This run uses the IHP SG13G2 PDK with a modified .lib file. The gates' delay, capacitance and power values were changed, so the results differ from those of the original IHP SG13G2. The other PDK files (.lef, .gds, wire RC) are unchanged.

### src/rtl/hazard_ctrl_pkg.sv
// Shared pipeline definitions for the front-end hazard controller:
// register index width, the hard-wired zero register and the FSM encoding.
package hazard_ctrl_pkg;

  localparam int REG_W = 5;

  typedef logic [REG_W-1:0] reg_idx_t;

  localparam reg_idx_t ZERO_REG = '0;

  localparam logic [0:0] STATE_RUN   = 1'b0;
  localparam logic [0:0] STATE_STALL = 1'b1;

  // A source depends on a destination only if it is actually read and the
  // destination is not the zero register, which never carries a dependency.
  function automatic logic reg_match(input logic     uses,
                                     input reg_idx_t src,
                                     input reg_idx_t dst);
    return uses && (src == dst) && (dst != ZERO_REG);
  endfunction

endpackage

### src/rtl/hazard_ctrl_sat_counter.sv
// Saturating up-counter with synchronous clear; holds at all-ones
// instead of wrapping.
module sat_counter #(
  parameter int CNT_W = 16
) (
  input  logic             clk,
  input  logic             clear,
  input  logic             inc,
  output logic [CNT_W-1:0] count
);

  localparam logic [CNT_W-1:0] ONE = CNT_W'(1);

  always_ff @(posedge clk) begin
    if (clear) begin
      count <= '0;
    end else if (inc && (count != '1)) begin
      count <= count + ONE;
    end
  end

endmodule

### src/rtl/hazard_ctrl.sv
// Hazard and redirect controller: stalls the front end on load-use and
// branch-operand hazards, flushes IF on taken branches/jumps, counts both.
module hazard_ctrl
  import hazard_ctrl_pkg::*;
#(
  parameter int CNT_W = 16
) (
  input  logic             clk,
  input  logic             reset,
  input  logic [4:0]       id_rs,
  input  logic [4:0]       id_rt,
  input  logic             id_uses_rs,
  input  logic             id_uses_rt,
  input  logic             id_is_branch,
  input  logic             branch_taken,
  input  logic             jump,
  input  logic             ex_reg_write,
  input  logic             ex_mem_read,
  input  logic [4:0]       ex_rd,
  input  logic             mem_mem_read,
  input  logic [4:0]       mem_rd,
  output logic             pc_write,
  output logic             ifid_write,
  output logic             idex_bubble,
  output logic             if_flush,
  output logic [CNT_W-1:0] stall_cycles,
  output logic [CNT_W-1:0] flush_count
);

  logic [0:0] state, state_next;
  logic [1:0] rem, rem_next;
  logic [1:0] need;
  logic       ex_hit, mem_hit;
  logic       stall;

  assign ex_hit  = reg_match(id_uses_rs, id_rs, ex_rd)  || reg_match(id_uses_rt, id_rt, ex_rd);
  assign mem_hit = reg_match(id_uses_rs, id_rs, mem_rd) || reg_match(id_uses_rt, id_rt, mem_rd);

  // Required stall depth; the strongest hazard wins. A branch waiting on a
  // load in EX needs two cycles because it compares operands in ID.
  // NOTE: always_comb assigns every output a default first so no latch is inferred.
  always_comb begin
    need = 2'd0;
    if (ex_mem_read && ex_hit) need = 2'd1;
    if (id_is_branch) begin
      if (ex_reg_write && !ex_mem_read && ex_hit) need = 2'd1;
      if (mem_mem_read && mem_hit)                need = 2'd1;
      if (ex_mem_read && ex_hit)                  need = 2'd2;
    end
  end

  // Reset forces run defaults; STALL ignores all hazard and redirect inputs.
  assign stall       = !reset && ((state == STATE_STALL) || (need != 2'd0));
  assign pc_write    = !stall;
  assign ifid_write  = !stall;
  assign idex_bubble = stall;
  assign if_flush    = !reset && !stall && (jump || (id_is_branch && branch_taken));

  always_comb begin
    state_next = state;
    rem_next   = rem;
    case (state)
      STATE_RUN: begin
        if (need == 2'd2) begin
          state_next = STATE_STALL;
          rem_next   = 2'd1;
        end
      end
      STATE_STALL: begin
        rem_next = rem - 2'd1;
        if (rem <= 2'd1) begin
          state_next = STATE_RUN;
          rem_next   = 2'd0;
        end
      end
      default: begin
        state_next = STATE_RUN;
        rem_next   = 2'd0;
      end
    endcase
  end

  // NOTE: sequential state uses non-blocking assignments so every flop samples pre-edge values.
  always_ff @(posedge clk) begin
    if (reset) begin
      state <= STATE_RUN;
      rem   <= 2'd0;
    end else begin
      state <= state_next;
      rem   <= rem_next;
    end
  end

  sat_counter #(.CNT_W(CNT_W)) u_stall_cnt (
    .clk   (clk),
    .clear (reset),
    .inc   (!pc_write),
    .count (stall_cycles)
  );

  sat_counter #(.CNT_W(CNT_W)) u_flush_cnt (
    .clk   (clk),
    .clear (reset),
    .inc   (if_flush),
    .count (flush_count)
  );

endmodule

### config.mk
export PLATFORM = ihp-sg13g2
export DESIGN_NAME = hazard_ctrl
export DESIGN_NICKNAME = d
export VERILOG_FILES = /design/src/rtl/hazard_ctrl_pkg.sv /design/src/rtl/hazard_ctrl_sat_counter.sv /design/src/rtl/hazard_ctrl.sv
export SDC_FILE = /design/constraint.sdc
export NUM_CORES = 1
export LEC_CHECK = 0
export ABC_CLOCK_PERIOD_IN_PS = 1750
export BUFFER_PORTS_ARGS = -buffer_cell sg13g2_buf_2
export CORE_MARGIN = 20
export CORE_UTILIZATION = 50
export DETAILED_ROUTE_END_ITERATION = 16
export GPL_ROUTABILITY_DRIVEN = 0
export GPL_TIMING_DRIVEN = 0
export LIB_FILES = /design/modified/sg13g2_stdcell_typ_1p20V_25C.lib
export PLACE_DENSITY = 0.86
export SLEW_MARGIN = 30
export SYNTH_ARGS = -nofsm -noshare
export SYNTH_HDL_FRONTEND = slang
export SYNTH_SLANG_ARGS = --single-unit
### constraint.sdc
create_clock -name clk -period 1.75 [get_ports clk]
set_input_delay 0.175 -clock clk [delete_from_list [all_inputs] [get_ports clk]]
set_output_delay 0.175 -clock clk [all_outputs]
set_load 0.01 [all_outputs]
### ihp-sg13g2_excerpts/config.mk
# Some lines of ihp-sg13g2/config.mk
# A value set with ?= is a default, which the design's own settings replace.
export DONT_USE_CELLS += \
sg13g2_lgcp_1 \
sg13g2_sighold \
sg13g2_slgcp_1 \
sg13g2_dfrbp_2
export IO_PLACER_V ?= Metal2
export IO_PLACER_H ?= Metal3
export MIN_ROUTING_LAYER    ?= Metal2
export MAX_ROUTING_LAYER    ?= Metal5
### ihp-sg13g2_excerpts/tech.lef
# Some lines of ihp-sg13g2/lef/sg13g2_tech.lef
LAYER Metal1
  TYPE ROUTING ;
  DIRECTION HORIZONTAL ;
  PITCH 0.42 ;
  WIDTH 0.16 ;
END Metal1
LAYER Metal2
  TYPE ROUTING ;
  DIRECTION VERTICAL ;
  PITCH 0.48 ;
  WIDTH 0.20 ;
END Metal2
LAYER Metal3
  TYPE ROUTING ;
  DIRECTION HORIZONTAL ;
  PITCH 0.42 ;
  WIDTH 0.20 ;
END Metal3
LAYER Metal4
  TYPE ROUTING ;
  DIRECTION VERTICAL ;
  PITCH 0.48 ;
  WIDTH 0.20 ;
END Metal4
LAYER Metal5
  TYPE ROUTING ;
  DIRECTION HORIZONTAL ;
  PITCH 0.42 ;
  WIDTH 0.20 ;
END Metal5
# Some lines of ihp-sg13g2/lef/sg13g2_stdcell.lef
SITE CoreSite
  CLASS CORE ;
  SIZE 0.48 BY 3.78 ;
END CoreSite
### ihp-sg13g2_excerpts/setRC.tcl
# Some lines of ihp-sg13g2/setRC.tcl
# kohm/um and pF/um, for estimates until the routed wires are extracted.
set_layer_rc -layer Metal2 -resistance 2.53519E-03 -capacitance 1.69121E-04
set_layer_rc -layer Metal3 -resistance 1.54329E-03 -capacitance 1.82832E-04
set_layer_rc -layer Metal4 -resistance 6.31424E-04 -capacitance 1.66454E-04
set_layer_rc -layer Metal5 -resistance 6.84051E-04 -capacitance 8.57431E-05
set_wire_rc -signal -resistance 2.07259E-03 -capacitance 1.73072E-04
set_wire_rc -clock -resistance 2.48603E-03 -capacitance 1.44812E-04
### ihp-sg13g2_excerpts/modified/cells.lib
/* Modified .lib (not the original IHP SG13G2 values) */
/* Excerpt of the modified library that the flow read. Cells: for some kinds of gate, the type with
   the most instances after synthesis (run 1). Some cells of the worst setup path after layout (run
   1) are included. Delay tables are given for some arcs of that path, cut to the rows and columns
   near its slews and loads. Of an arc's conditions, only those that set its delay on the path are
   kept. The other tables are samples, cut to their first index points. Everything else is left out.
   */
/* /design/modified/sg13g2_stdcell_typ_1p20V_25C.lib (modified) */
library (sg13g2_stdcell_typ_1p20V_25C) {
  delay_model : table_lookup;
  capacitive_load_unit (1,pf);
  leakage_power_unit : "1pW";
  time_unit : "1ns";
  voltage_unit : "1V";
  input_threshold_pct_fall : 50;
  input_threshold_pct_rise : 50;
  nom_voltage : 1.2;
  output_threshold_pct_fall : 50;
  output_threshold_pct_rise : 50;
  slew_lower_threshold_pct_fall : 20;
  slew_lower_threshold_pct_rise : 20;
  slew_upper_threshold_pct_fall : 80;
  slew_upper_threshold_pct_rise : 80;
  power_lut_template (POWER_7x7ds1) {
    variable_1 : input_transition_time;
    variable_2 : total_output_net_capacitance;
  }
  lu_table_template (TIMING_DELAY_7x7ds1) {
    variable_1 : input_net_transition;
    variable_2 : total_output_net_capacitance;
  }
  power_lut_template (passive_POWER_7x1ds1) {
    variable_1 : input_transition_time;
  }
  cell (sg13g2_a21oi_1) {
    area : 9.072;
    cell_leakage_power : 140.807;
    pin (Y) {
      direction : "output";
      function : "!((A1*A2)+B1)";
    }
    pin (A1) {
      direction : "input";
      capacitance : 0.00430991;
      rise_capacitance : 0.00426987;
      fall_capacitance : 0.00434995;
    }
    pin (A2) {
      direction : "input";
      capacitance : 0.00436077;
      rise_capacitance : 0.00442702;
      fall_capacitance : 0.00429452;
    }
    pin (B1) {
      direction : "input";
      capacitance : 0.00411595;
      rise_capacitance : 0.00421678;
      fall_capacitance : 0.00401514;
    }
  }
  cell (sg13g2_a22oi_1) {
    area : 10.8486;
    pin (Y) {
      direction : "output";
      function : "!((A1*A2)+(B1*B2))";
      timing () {
        related_pin : "A2";
        timing_sense : negative_unate;
        timing_type : combinational;
        when : "(A1 * B1)";
        cell_fall (TIMING_DELAY_7x7ds1) {
          index_1 ("0.0966, 0.174");
          index_2 ("0.001, 0.0234");
          values ( \
            "0.0887853, 0.204173", \
            "0.111993, 0.241079" \
          );
        }
      }
    }
    pin (A1) {
      direction : "input";
      capacitance : 0.00443816;
      rise_capacitance : 0.00440522;
      fall_capacitance : 0.00447111;
    }
    pin (A2) {
      direction : "input";
      capacitance : 0.00442684;
      rise_capacitance : 0.0045003;
      fall_capacitance : 0.00435339;
    }
    pin (B1) {
      direction : "input";
      capacitance : 0.00434415;
      rise_capacitance : 0.00454032;
      fall_capacitance : 0.004148;
    }
    pin (B2) {
      direction : "input";
      capacitance : 0.00431201;
      rise_capacitance : 0.00440267;
      fall_capacitance : 0.00422136;
    }
  }
  cell (sg13g2_and4_1) {
    area : 14.5152;
    cell_leakage_power : 174.695;
    pin (X) {
      direction : "output";
      function : "(A*B*C*D)";
      timing () {
        related_pin : "A";
        timing_sense : positive_unate;
        timing_type : combinational;
        cell_rise (TIMING_DELAY_7x7ds1) {
          index_1 ("0.0186, 0.0966, 0.174");
          index_2 ("0.001, 0.0234, 0.039");
          values ( \
            "0.12061, 0.208449, 0.256751", \
            "0.152492, 0.241058, 0.289274", \
            "0.178531, 0.268069, 0.316606" \
          );
        }
      }
    }
    pin (A) {
      direction : "input";
      capacitance : 0.00241717;
      rise_capacitance : 0.00240353;
      fall_capacitance : 0.0024308;
    }
    pin (B) {
      direction : "input";
      capacitance : 0.00254571;
      rise_capacitance : 0.00258087;
      fall_capacitance : 0.00251054;
    }
    pin (C) {
      direction : "input";
      capacitance : 0.00254101;
      rise_capacitance : 0.00258567;
      fall_capacitance : 0.00249636;
    }
    pin (D) {
      direction : "input";
      capacitance : 0.00254913;
      rise_capacitance : 0.00260342;
      fall_capacitance : 0.00249484;
    }
  }
  cell (sg13g2_buf_1) {
    area : 7.2576;
    cell_leakage_power : 152.237;
    pin (X) {
      direction : "output";
      function : "A";
    }
    pin (A) {
      direction : "input";
      capacitance : 0.00276134;
      rise_capacitance : 0.00279713;
      fall_capacitance : 0.00272554;
    }
  }
  cell (sg13g2_buf_16) {
    area : 45.36;
    pin (X) {
      direction : "output";
      function : "A";
      timing () {
        related_pin : "A";
        timing_sense : positive_unate;
        timing_type : combinational;
        cell_rise (TIMING_DELAY_7x7ds1) {
          index_1 ("0.0186, 0.0966");
          index_2 ("0.001, 0.3744");
          values ( \
            "0.0598875, 0.139038", \
            "0.100163, 0.18059" \
          );
        }
      }
    }
    pin (A) {
      direction : "input";
      capacitance : 0.0208009;
      rise_capacitance : 0.0211497;
      fall_capacitance : 0.0204521;
    }
  }
  cell (sg13g2_dfrbpq_1) {
    area : 48.9888;
    cell_leakage_power : 520.726;
    pin (Q) {
      direction : "output";
      function : "IQ";
      timing () {
        related_pin : "CLK";
        timing_sense : non_unate;
        timing_type : rising_edge;
        cell_rise (TIMING_DELAY_7x7ds1) {
          index_1 ("0.0186, 0.0966");
          index_2 ("0.001, 0.0234");
          values ( \
            "0.118797, 0.168383", \
            "0.147351, 0.197374" \
          );
        }
      }
    }
    pin (CLK) {
      direction : "input";
      capacitance : 0.00335131;
      rise_capacitance : 0.00359291;
      fall_capacitance : 0.00306944;
      internal_power () {
        rise_power (passive_POWER_7x1ds1) {
          index_1 ("0.0186, 0.0966");
          values ( \
            "0.00894791, 0.00863501" \
          );
        }
      }
    }
    pin (D) {
      direction : "input";
      capacitance : 0.00171774;
      rise_capacitance : 0.00170553;
      fall_capacitance : 0.00172996;
    }
    pin (RESET_B) {
      direction : "input";
      capacitance : 0.00615486;
      rise_capacitance : 0.00616687;
      fall_capacitance : 0.00614484;
    }
    ff (IQ,IQN) {
      clear : "RESET_B'";
      clocked_on : "CLK";
      next_state : "D";
    }
  }
  cell (sg13g2_inv_1) {
    area : 5.4432;
    cell_leakage_power : 71.8236;
    pin (Y) {
      direction : "output";
      function : "!(A)";
      timing () {
        related_pin : "A";
        timing_sense : negative_unate;
        timing_type : combinational;
        cell_rise (TIMING_DELAY_7x7ds1) {
          index_1 ("0.0186, 0.0966");
          index_2 ("0.001, 0.0234, 0.039");
          values ( \
            "0.0261172, 0.107819, 0.162734", \
            "0.0505884, 0.161771, 0.218874" \
          );
        }
      }
    }
    pin (A) {
      direction : "input";
      capacitance : 0.00412913;
      rise_capacitance : 0.00420365;
      fall_capacitance : 0.00405462;
    }
  }
  cell (sg13g2_mux2_1) {
    area : 18.144;
    cell_leakage_power : 302.997;
    pin (X) {
      direction : "output";
      function : "(!S*A0)+(S*A1)";
      timing () {
        related_pin : "A0";
        timing_sense : positive_unate;
        timing_type : combinational;
        cell_rise (TIMING_DELAY_7x7ds1) {
          index_1 ("0.0186, 0.0966");
          index_2 ("0.001, 0.0234");
          values ( \
            "0.113533, 0.215019", \
            "0.164568, 0.266532" \
          );
        }
      }
      internal_power () {
        related_pin : "S";
        rise_power (POWER_7x7ds1) {
          index_1 ("0.0186, 0.0966, 0.174");
          index_2 ("0.001, 0.0234, 0.039");
          values ( \
            "0.00953061, 0.00993024, 0.00995911", \
            "0.0094347, 0.00981407, 0.00987539", \
            "0.00940194, 0.00970697, 0.00977165" \
          );
        }
      }
    }
    pin (A0) {
      direction : "input";
      capacitance : 0.00272494;
      rise_capacitance : 0.00276655;
      fall_capacitance : 0.00268332;
    }
    pin (A1) {
      direction : "input";
      capacitance : 0.00282692;
      rise_capacitance : 0.00286836;
      fall_capacitance : 0.00278547;
    }
    pin (S) {
      direction : "input";
      capacitance : 0.0049493;
      rise_capacitance : 0.00499466;
      fall_capacitance : 0.00490395;
    }
  }
  cell (sg13g2_nand2_2) {
    area : 10.8864;
    pin (Y) {
      direction : "output";
      function : "!(A*B)";
      timing () {
        related_pin : "B";
        timing_sense : negative_unate;
        timing_type : combinational;
        cell_fall (TIMING_DELAY_7x7ds1) {
          index_1 ("0.0186, 0.0966");
          index_2 ("0.001, 0.0468");
          values ( \
            "0.0442725, 0.175804", \
            "0.0757093, 0.224602" \
          );
        }
      }
    }
    pin (A) {
      direction : "input";
      capacitance : 0.0065422;
      rise_capacitance : 0.00665054;
      fall_capacitance : 0.00643387;
    }
    pin (B) {
      direction : "input";
      capacitance : 0.00668436;
      rise_capacitance : 0.0069642;
      fall_capacitance : 0.00640452;
    }
  }
  cell (sg13g2_nand3_1) {
    area : 9.072;
    cell_leakage_power : 134.265;
    pin (Y) {
      direction : "output";
      function : "!(A*B*C)";
    }
    pin (A) {
      direction : "input";
      capacitance : 0.00336933;
      rise_capacitance : 0.00341142;
      fall_capacitance : 0.00332725;
    }
    pin (B) {
      direction : "input";
      capacitance : 0.0035211;
      rise_capacitance : 0.00364444;
      fall_capacitance : 0.00339776;
    }
    pin (C) {
      direction : "input";
      capacitance : 0.00348563;
      rise_capacitance : 0.00362729;
      fall_capacitance : 0.00334397;
    }
  }
  cell (sg13g2_nor2_1) {
    area : 7.2576;
    cell_leakage_power : 81.265;
    pin (Y) {
      direction : "output";
      function : "!(A+B)";
    }
    pin (A) {
      direction : "input";
      capacitance : 0.00456102;
      rise_capacitance : 0.00451827;
      fall_capacitance : 0.00460377;
    }
    pin (B) {
      direction : "input";
      capacitance : 0.00437859;
      rise_capacitance : 0.00448915;
      fall_capacitance : 0.00426801;
    }
  }
  cell (sg13g2_nor2_2) {
    area : 10.8864;
    pin (Y) {
      direction : "output";
      function : "!(A+B)";
      timing () {
        related_pin : "B";
        timing_sense : negative_unate;
        timing_type : combinational;
        cell_rise (TIMING_DELAY_7x7ds1) {
          index_1 ("0.0186, 0.0966, 0.174");
          index_2 ("0.001, 0.0234, 0.039");
          values ( \
            "0.0267124, 0.0854128, 0.124678", \
            "0.044363, 0.114588, 0.154735", \
            "0.0534456, 0.138987, 0.182686" \
          );
        }
      }
    }
    pin (A) {
      direction : "input";
      capacitance : 0.00870498;
      rise_capacitance : 0.0086364;
      fall_capacitance : 0.00877356;
    }
    pin (B) {
      direction : "input";
      capacitance : 0.00840648;
      rise_capacitance : 0.00862668;
      fall_capacitance : 0.00818626;
    }
  }
  cell (sg13g2_o21ai_1) {
    area : 9.072;
    cell_leakage_power : 127.906;
    pin (Y) {
      direction : "output";
      function : "!((A1+A2)*B1)";
      timing () {
        related_pin : "A1";
        timing_sense : negative_unate;
        timing_type : combinational;
        cell_rise (TIMING_DELAY_7x7ds1) {
          index_1 ("0.0186, 0.0966");
          index_2 ("0.001, 0.0234");
          values ( \
            "0.0521364, 0.174429", \
            "0.0743717, 0.199705" \
          );
        }
      }
    }
    pin (A1) {
      direction : "input";
      capacitance : 0.00414701;
      rise_capacitance : 0.00426094;
      fall_capacitance : 0.00403307;
    }
    pin (A2) {
      direction : "input";
      capacitance : 0.00410894;
      rise_capacitance : 0.00433887;
      fall_capacitance : 0.003879;
    }
    pin (B1) {
      direction : "input";
      capacitance : 0.00394784;
      rise_capacitance : 0.00405853;
      fall_capacitance : 0.00383716;
    }
  }
  cell (sg13g2_or2_1) {
    area : 9.072;
    cell_leakage_power : 127.533;
    pin (X) {
      direction : "output";
      function : "(A+B)";
      timing () {
        related_pin : "A";
        timing_sense : positive_unate;
        timing_type : combinational;
        cell_rise (TIMING_DELAY_7x7ds1) {
          index_1 ("0.0186, 0.0966");
          index_2 ("0.001, 0.0234, 0.039");
          values ( \
            "0.0800407, 0.173724, 0.235399", \
            "0.132813, 0.22724, 0.28899" \
          );
        }
      }
    }
    pin (A) {
      direction : "input";
      capacitance : 0.00246875;
      rise_capacitance : 0.0024593;
      fall_capacitance : 0.00247819;
    }
    pin (B) {
      direction : "input";
      capacitance : 0.00229712;
      rise_capacitance : 0.00234896;
      fall_capacitance : 0.00224527;
    }
  }
  cell (sg13g2_tiehi) {
    area : 7.2576;
    cell_leakage_power : 48.1949;
    pin (L_HI) {
      direction : "output";
      function : "1";
    }
  }
  cell (sg13g2_xor2_1) {
    area : 14.5152;
    cell_leakage_power : 149.702;
    pin (X) {
      direction : "output";
      function : "(A^B)";
      timing () {
        related_pin : "A";
        timing_sense : positive_unate;
        timing_type : combinational;
        when : "!B";
        cell_fall (TIMING_DELAY_7x7ds1) {
          index_1 ("0.0186, 0.0966");
          index_2 ("0.001, 0.0234, 0.039");
          values ( \
            "0.118337, 0.201406, 0.249215", \
            "0.157386, 0.241824, 0.289871" \
          );
        }
      }
      internal_power () {
        related_pin : "B";
        rise_power (POWER_7x7ds1) {
          index_1 ("0.0186, 0.0966");
          index_2 ("0.001, 0.0234");
          values ( \
            "0.00779263, 0.00733346", \
            "0.00702842, 0.00696754" \
          );
        }
      }
    }
    pin (A) {
      direction : "input";
      capacitance : 0.00758376;
      rise_capacitance : 0.00767402;
      fall_capacitance : 0.00749348;
    }
    pin (B) {
      direction : "input";
      capacitance : 0.00677901;
      rise_capacitance : 0.00688614;
      fall_capacitance : 0.00667187;
    }
  }
}
The following results are with the modified .lib, not the original.
[The excerpt's cells in the synthesized netlist (run 1)]
Cells by type
  dfrbpq_1: number 35, area of all instances 1714.6 µm²
  nor2_1: number 32, area of all instances 232.2 µm²
  mux2_1: number 21, area of all instances 381.0 µm²
  nand3_1: number 20, area of all instances 181.4 µm²
  xor2_1: number 18, area of all instances 261.3 µm²
  inv_1: number 18, area of all instances 98.0 µm²
  a21oi_1: number 12, area of all instances 108.9 µm²
  o21ai_1: number 9, area of all instances 81.6 µm²
  and4_1: number 7, area of all instances 101.6 µm²
  buf_1: number 6, area of all instances 43.5 µm²
  or2_1: number 4, area of all instances 36.3 µm²
  a22oi_1: number 2, area of all instances 21.7 µm²
  nor2_2: number 1, area of all instances 10.9 µm²
  tiehi: number 1, area of all instances 7.3 µm²
  other types (17): number 84, area of all instances 878.2 µm²
  total: number 270, area of all instances 4158.5 µm²

[Worst setup path after layout (run 1), arc by arc]
Extracted parasitics: loads include the wires, and delays are computed at the effective capacitance, not at the whole load.
Launch
  kind: in2out
  arrival at the input port: 0.1750 ns
Arcs
  buf_2: pins A to X, edge in and out fall to fall, wire delay to the input 0.0001 ns, input slew 0.0001 ns, load capacitance 0.0241 pF, cell delay 0.0890 ns, output arrival 0.2640 ns
  xor2_1: pins A to X, edge in and out fall to fall, wire delay to the input 0.0002 ns, input slew 0.0515 ns, load capacitance 0.0055 pF, cell delay 0.1516 ns, output arrival 0.4158 ns
  nor4_1: pins A to Y, edge in and out fall to rise, wire delay to the input 0.0000 ns, input slew 0.0778 ns, load capacitance 0.0061 pF, cell delay 0.1682 ns, output arrival 0.5841 ns
  a22oi_1: pins A2 to Y, edge in and out rise to fall, wire delay to the input 0.0001 ns, input slew 0.1403 ns, load capacitance 0.0110 pF, cell delay 0.1571 ns, output arrival 0.7412 ns
  buf_2: pins A to X, edge in and out fall to fall, wire delay to the input 0.0001 ns, input slew 0.1258 ns, load capacitance 0.0113 pF, cell delay 0.1291 ns, output arrival 0.8704 ns
  nor2_2: pins B to Y, edge in and out fall to rise, wire delay to the input 0.0001 ns, input slew 0.0354 ns, load capacitance 0.0136 pF, cell delay 0.0647 ns, output arrival 0.9352 ns
  or2_1: pins A to X, edge in and out rise to rise, wire delay to the input 0.0003 ns, input slew 0.0653 ns, load capacitance 0.0150 pF, cell delay 0.1704 ns, output arrival 1.1060 ns
  buf_8: pins A to X, edge in and out rise to rise, wire delay to the input 0.0002 ns, input slew 0.0989 ns, load capacitance 0.0348 pF, cell delay 0.1152 ns, output arrival 1.2213 ns
  buf_16: pins A to X, edge in and out rise to rise, wire delay to the input 0.0006 ns, input slew 0.0355 ns, load capacitance 0.0173 pF, cell delay 0.0721 ns, output arrival 1.2940 ns
  nand2_2: pins B to Y, edge in and out rise to fall, wire delay to the input 0.0002 ns, input slew 0.0204 ns, load capacitance 0.0150 pF, cell delay 0.0853 ns, output arrival 1.3794 ns
  buf_1: pins A to X, edge in and out fall to fall, wire delay to the input 0.0002 ns, input slew 0.1124 ns, load capacitance 0.0037 pF, cell delay 0.1031 ns, output arrival 1.4827 ns
  buf_2: pins A to X, edge in and out fall to fall, wire delay to the input 0.0000 ns, input slew 0.0265 ns, load capacitance 0.0140 pF, cell delay 0.0878 ns, output arrival 1.5706 ns
End of the path
  arrival time: 1.5708 ns
  required time: 1.5750 ns
  slack: 0.0042 ns

The following results are with the modified .lib, not the original.
==> results.sh, run 1 <==
export IMPL_cp_top_family="buffers and inverters"
export IMPL_insertion_delay_ps=260
export IMPL_r2r_cells=10
export IMPL_areaGrowthSynthToFinish_pct=35.1
export IMPL_syn_area_um2=4160
export IMPL_p_switching_mw=0.324
export IMPL_clkPwrFrac_pct=31.4
export IMPL_antenna_found_initial=0
export IMPL_grt_pass1_wl_um=14800
export IMPL_drv_fanout=0
export IMPL_postSynthAreaPerCell_um2=15.4
export IMPL_htreeDepth=3
export IMPL_fillCellCount=366
export IMPL_nWellTaps=0
export IMPL_routed_wl_um=9990
export IMPL_viasPerCell=5.82
export IMPL_synth_comb_area_leader="simple AND/OR/NAND/NOR gates"
export IMPL_cp_required_ps=1570
export IMPL_irDropWorstVdd_v=0.00219
export IMPL_yosys_top_cells_area="dfrbpq_1 (41%), mux2_1 (9.2%), xor2_1 (6.3%), nor2_1 (5.6%), nand3_1 (4.4%)"
export IMPL_drv_slew=0
export IMPL_first_pass_iters=4
export IMPL_p_leak_nw=175
export IMPL_setup_viol=0
export IMPL_start_util_pct=52.7
export IMPL_nets=450
export IMPL_fin_skew_ps=4.96
export IMPL_grt_usage_pct=7.68
export IMPL_yosys_area_share_simple_pct=30.7
export IMPL_most_common_layout_cells="buf_2 (77), buf_1 (37), tiehi (35), nor2_1 (31), dfrbpq_1 (30)"
export IMPL_syn_inst=270
export IMPL_clkTransAtPathRegs_ps=40
export IMPL_r2r_start="u_flush_cnt.count[9]"
export IMPL_cp_max_fo=3
export IMPL_drv_cap=0
export IMPL_hpwl_um=7460
export IMPL_endpoint_kind="output pin"
export IMPL_final_cell_area_um2=5620
export IMPL_rrSetupSlack_ps=20
export IMPL_grt_pass1_vias=2314
export IMPL_start_kind="primary input"
export IMPL_internal_power_mw=1.22
export IMPL_relSlewSlack_pct=88.3
export IMPL_die_x_um=131
export IMPL_wl_per_cell_um=23.6
export IMPL_period_minus_slack_ps=1750
export IMPL_post_route_util_pct=71.2
export IMPL_max_freq_ghz=0.573
export IMPL_gr_total_overflow=0
export IMPL_cp_cell_sequence="buf_2 > xor2_1 > nor4_1 > a22oi_1 > buf_2 > nor2_2 > or2_1 > buf_8 > buf_16 > nand2_2 > buf_1 > buf_2"
export IMPL_pwr_share_comb_pct=11.1
export IMPL_hold_path_class="flip-flop to flip-flop"
export IMPL_synth_top_area_share_pct=41.2
export IMPL_ys_seq_area_share_pct=41.2
export IMPL_hold_viol_final=0
export IMPL_rows=23
export IMPL_status="finished clean"
export IMPL_synth_xor_area_share_pct=6.63
export IMPL_postRouteAntennaNets=0
export IMPL_drt_iter0_drc=168
export IMPL_synth_compound_area_share_pct=7.11
export IMPL_crit_path_frequent_cell="buf_2"
export IMPL_clk_path_buf_depth=2
export IMPL_final_common_cell="buf_2"
export IMPL_r2r_end="u_flush_cnt.count[3]"
export IMPL_synth_area_leader_cell="dfrbpq_1"
export IMPL_cts_buffers=9
export IMPL_yosys_mux_area_fraction_pct=9.16
export IMPL_hold_start="u_flush_cnt.count[0]"
export IMPL_cp_slowest_cell="nor4_1"
export IMPL_post_dp_cell_area_um2=5070
export IMPL_numPortBuffers=65
export IMPL_worst_path_buf_inv=6
export IMPL_power_density_nw_per_um2=275
export IMPL_seqPwrFrac_pct=57.5
export IMPL_fp_dieH_um=131
export IMPL_post_route_period_util_pct=99.8
export IMPL_crit_type="primary input to output pin"
export IMPL_antenna_cells=0
export IMPL_cts_tree="done"
export IMPL_p_sw_share_pct=21.0
export IMPL_grt_setup_unrepaired="true"
export IMPL_arrival_ps=1570
export IMPL_whs_path_depth=1
export IMPL_synth_ff_type="dfrbpq_1"
export IMPL_ctsRootBufferMaster="buf_4"
export IMPL_core_um2=7890
export IMPL_grt_max_degree=9
export IMPL_cp_slowest_stage_delay_ps=170
export IMPL_drive_above_1_share_pct=25.1
export IMPL_yosys_warnings=1
export IMPL_dieArea_um2=17200
export IMPL_drc=0
export IMPL_yosysUniqueCellTypes=31
export IMPL_cts_hold_buf=0
export IMPL_clock_sinks=35
export IMPL_vias=2463
export IMPL_hold_end="u_flush_cnt.count[0]"
export IMPL_worstMarginPinSlew_ps=294
export IMPL_ys_ff_latch=35
export IMPL_ios=66
==> area by class of cell <==
class | count | area [um^2] | share of cell area, %
tie | 35 | 254 | 4.52
multi-input combinational | 205 | 2250 | 40.0
inverter | 18 | 98.0 | 1.74
timing repair buffer | 106 | 1030 | 18.3
clock buffer | 14 | 176 | 3.13
buffer | 10 | 94.3 | 1.68
sequential | 35 | 1720 | 30.7
==> power by group through the flow <==
stage / registers [mW] / logic, mW / clock network (mW)
floorplan: 0.901 / 0.0773 / 0
global placement: 0.901 / 0.137 / 0
detailed placement: 0.901 / 0.146 / 0
CTS: 0.889 / 0.160 / 0.497
global route: 0.889 / 0.184 / 0.531
finish: 0.890 / 0.171 / 0.485
==> sequential cells by signal (all words and copies together) (netlist names) <==
| register | flops |
|---|---|
| u_stall_cnt.count | 16 |
| rem | 2 |
| u_flush_cnt.count | 16 |
| state | 1 |
==> metrics by stage <==
| stage | setup slack [ps] | total power [mW] | hold WS [ps] | std cells | setup TNS (ps) |
|---|---|---|---|---|---|
| 6_report | 4.24 | 1.55 | 251 | 423 | 0 |
| 5_1_grt | -77.6 | 1.60 | 255 | 423 | -225 |
| 4_1_cts | 5.58 | 1.55 | 253 | 413 | 0 |
| 3_5_place_dp | -411 | 1.05 | 231 | 379 | -4580 |
| 3_3_place_gp | -117 | 1.04 | 231 | 369 | -576 |
| 2_1_floorplan | 160 | 0.978 | 219 | 304 | 0 |
==> worst reg2reg max path: stages, from the launching register on <==
cell and delay, ps:
dfrbpq_2 170, nand4_1 280, inv_1 90, and4_1 190, nand4_1 200, buf_1 130
buf_1 80, buf_1 70, buf_1 90, nand4_1 80, mux2_1 240
==> timing repair <==
action | in CTS | in global routing
setup endpoints to repair | 10 | 26
pin swaps | 12 | 15
setup buffers | 21 | 15
gates resized for setup | 15 | 14
==> layer usage <==
layer | routed length, um | global-route usage, % | vias to the layer above | share of wire [%]
Metal5 | 14 | 0 | - | 0.14
Metal4 | 549 | 0.136 | 2 | 5.5
Metal3 | 4300 | 11.9 | 106 | 43
Metal2 | 5130 | 19.7 | 1109 | 51
Metal1 | - | - | 1246 | -
==> logic make-up (layout without fill, tap and decap cells) <==
logic type	Yosys count	after routing
buf+inv	29	148
compound gates	29	29
simple gates	136	136
other cells	1	35
xor+xnor	19	19
mux	21	21
flops	35	35
==> cell usage after synthesis (5+ instances only) <==
cell type	n
mux2_1	21
nor2b_1	15
nor3_1	5
a21oi_1	12
xor2_1	18
nor4_1	7
o21ai_1	9
buf_1	6
and4_1	7
nand2_1	15
inv_1	18
nand4_1	15
dfrbpq_1	35
nor2_1	32
nand3_1	20
==> worst max-delay path by stage <==
stage	start	end	cells after the start
after global routing	ex_rd[1]	pc_write	12
after floorplan	id_rs[4]	pc_write	9
after global placement	id_rt[1]	pc_write	11
final	ex_rd[2]	pc_write	12
after detailed placement	mem_rd[2]	pc_write	12
after CTS	ex_rd[1]	rem[1]	20
No activity file was read; power rests on OpenSTA's default activity.
==> run 2: changes to the inputs <==
- ABC_CLOCK_PERIOD_IN_PS: 1750 -> 2200
- clock period: 1.75 -> 2.2 ns (I/O delays scaled with it)
The following results are with the modified .lib, not the original.
==> results.sh, run 2 (synthesis gave the netlist of run 1 again) <==
export IMPL_status="finished clean"
export IMPL_worst_path_buf_inv=6
export IMPL_r2r_cells=8
export IMPL_arrival_ps=1870
export IMPL_drv_slew=0
export IMPL_fin_skew_ps=4.12
export IMPL_htreeDepth=3
export IMPL_areaGrowthSynthToFinish_pct=26.4
export IMPL_start_util_pct=52.7
export IMPL_internal_power_mw=0.958
export IMPL_final_common_cell="buf_2"
export IMPL_hpwl_um=7460
export IMPL_most_common_layout_cells="buf_2 (74), dfrbpq_1 (35), tiehi (35), nor2_1 (32), mux2_1 (21)"
export IMPL_first_pass_iters=4
export IMPL_routed_wl_um=9180
export IMPL_cp_depth=12
export IMPL_cp_required_ps=1980
export IMPL_die_x_um=131
export IMPL_cts_tree="done"
export IMPL_crit_type="primary input to output pin"
export IMPL_hold_path_class="flip-flop to flip-flop"
export IMPL_layout_setup_ws_ps=110
export IMPL_clk_path_buf_depth=2
export IMPL_clock_sinks=35
export IMPL_nWellTaps=0
export IMPL_largest_registers="u_flush_cnt.count: 16 flops, u_stall_cnt.count: 16 flops, rem: 2 flops"
export IMPL_postRouteAntennaNets=0
export IMPL_p_sw_share_pct=20.9
export IMPL_nets=421
export IMPL_drive_above_1_share_pct=22.8
export IMPL_tns_ps=0
export IMPL_cts_buffers=9
export IMPL_endpoint_kind="output pin"
export IMPL_drc=0
export IMPL_grt_max_degree=9
export IMPL_pwr_share_comb_pct=9.8
export IMPL_viasPerCell=5.79
export IMPL_crit_path_frequent_cell="buf_2"
export IMPL_whs_path_depth=1
export IMPL_cp_max_fo=8
export IMPL_wl_per_cell_um=23.3
export IMPL_drt_iter0_drc=142
export IMPL_antenna_cells=0
export IMPL_cp_top_family="buffers and inverters"
export IMPL_max_freq_ghz=0.479
export IMPL_p_switching_mw=0.254
export IMPL_ctsRootBufferMaster="buf_4"
export IMPL_drv_fanout=0
export IMPL_grt_pass1_wl_um=14200
export IMPL_rows=23
export IMPL_power_density_nw_per_um2=230
export IMPL_drv_cap=0
export IMPL_ios=66
export IMPL_start_kind="primary input"
export IMPL_cts_hold_buf=0
export IMPL_clkTransAtPathRegs_ps=40
export IMPL_insertion_delay_ps=260
export IMPL_cp_cell_sequence="buf_2 > or2_1 > a221oi_1 > a22oi_1 > nor2_2 > or2_1 > buf_4 > buf_8 > buf_2 > nand2_2 > buf_1 > buf_2"
export IMPL_relSlewSlack_pct=88.4
export IMPL_cp_slowest_cell="a22oi_1"
export IMPL_dieArea_um2=17200
export IMPL_gr_total_overflow=0
export IMPL_post_route_period_util_pct=95.0
export IMPL_power_mw=1.21
export IMPL_hold_viol_final=0
export IMPL_core_um2=7890
export IMPL_vias=2280
export IMPL_pre_cts_ws_ps=-51.4
export IMPL_numPortBuffers=65
export IMPL_grt_pass1_vias=2221
export IMPL_seqPwrFrac_pct=58.4
export IMPL_fp_dieH_um=131
export IMPL_antenna_found_initial=0
export IMPL_cp_slowest_stage_delay_ps=210
export IMPL_grt_setup_unrepaired="false"
export IMPL_period_minus_slack_ps=2090
export IMPL_irDropWorstVdd_v=0.00167
export IMPL_clkPwrFrac_pct=31.9
export IMPL_setup_viol=0
export IMPL_worstMarginPinSlew_ps=292
export IMPL_p_leak_nw=180
export IMPL_grt_usage_pct=7.34
-- run 2: cell count changes in the layout (fill, tap and decap cells not counted), sizes merged --
cell  previous run  this run
buf            130       101
-- run 2: worst reg2reg max path: stages (launching register included) --
cell	delay [ps]
dfrbpq_1	190
and4_1	180
and4_1	220
and4_1	210
nand4_1	300
buf_2	180
buf_1	170
nand3_1	130
mux2_1	260
-- run 2: stage by stage --
step	hold WS (ps)	utilization, %	std cells	area, um^2
2_1_floorplan	219	-	304	4410
3_3_place_gp	231	63.3	369	5000
3_5_place_dp	231	64.3	379	5070
4_1_cts	242	66.6	394	5250
5_1_grt	249	66.6	394	5260
6_report	240	66.6	394	5260
-- run 2: power groups by stage --
stage | Combinational, mW | Clock, mW | Sequential (mW)
finish | 0.118 | 0.386 | 0.707
global route | 0.129 | 0.423 | 0.707
CTS | 0.117 | 0.395 | 0.707
detailed placement | 0.116 | 0 | 0.717
global placement | 0.109 | 0 | 0.716
floorplan | 0.0615 | 0 | 0.717
-- run 2: final cells by class --
| type | count | area, um^2 |
|---|---|---|
| fillers | 405 | 2630 |
| plain buffers | 11 | 109 |
| multi-input cells | 205 | 2230 |
| repair buffers | 76 | 671 |
| clock buffers | 14 | 176 |
| inverters | 18 | 98.0 |
| flip-flops and latches | 35 | 1710 |
| tie cells | 35 | 254 |
-- run 2: repair_timing --
item / in CTS / in global routing
setup buffers: 1 / 0
pin swaps: 1 / 0
endpoints found under the setup margin: 2 / 3
gates resized for setup: 1 / 1
-- run 2: final timing paths --
kind                                      startpoint               endpoint  slack (ps)
worst max-delay path                        ex_rd[3]               pc_write         110
worst min-delay path                          rem[1]                 rem[1]         240
worst max register to register  u_flush_cnt.count[0]  u_flush_cnt.count[12]         270
worst min register to register                rem[1]                 rem[1]         240
-- run 2: routing by layer --
layer	global-route usage, %	vias to the layer above	wire length [um]
Metal1	-	1188	-
Metal5	0	-	0
Metal2	18.4	1015	4720
Metal4	0	0	365
Metal3	11.8	77	4100
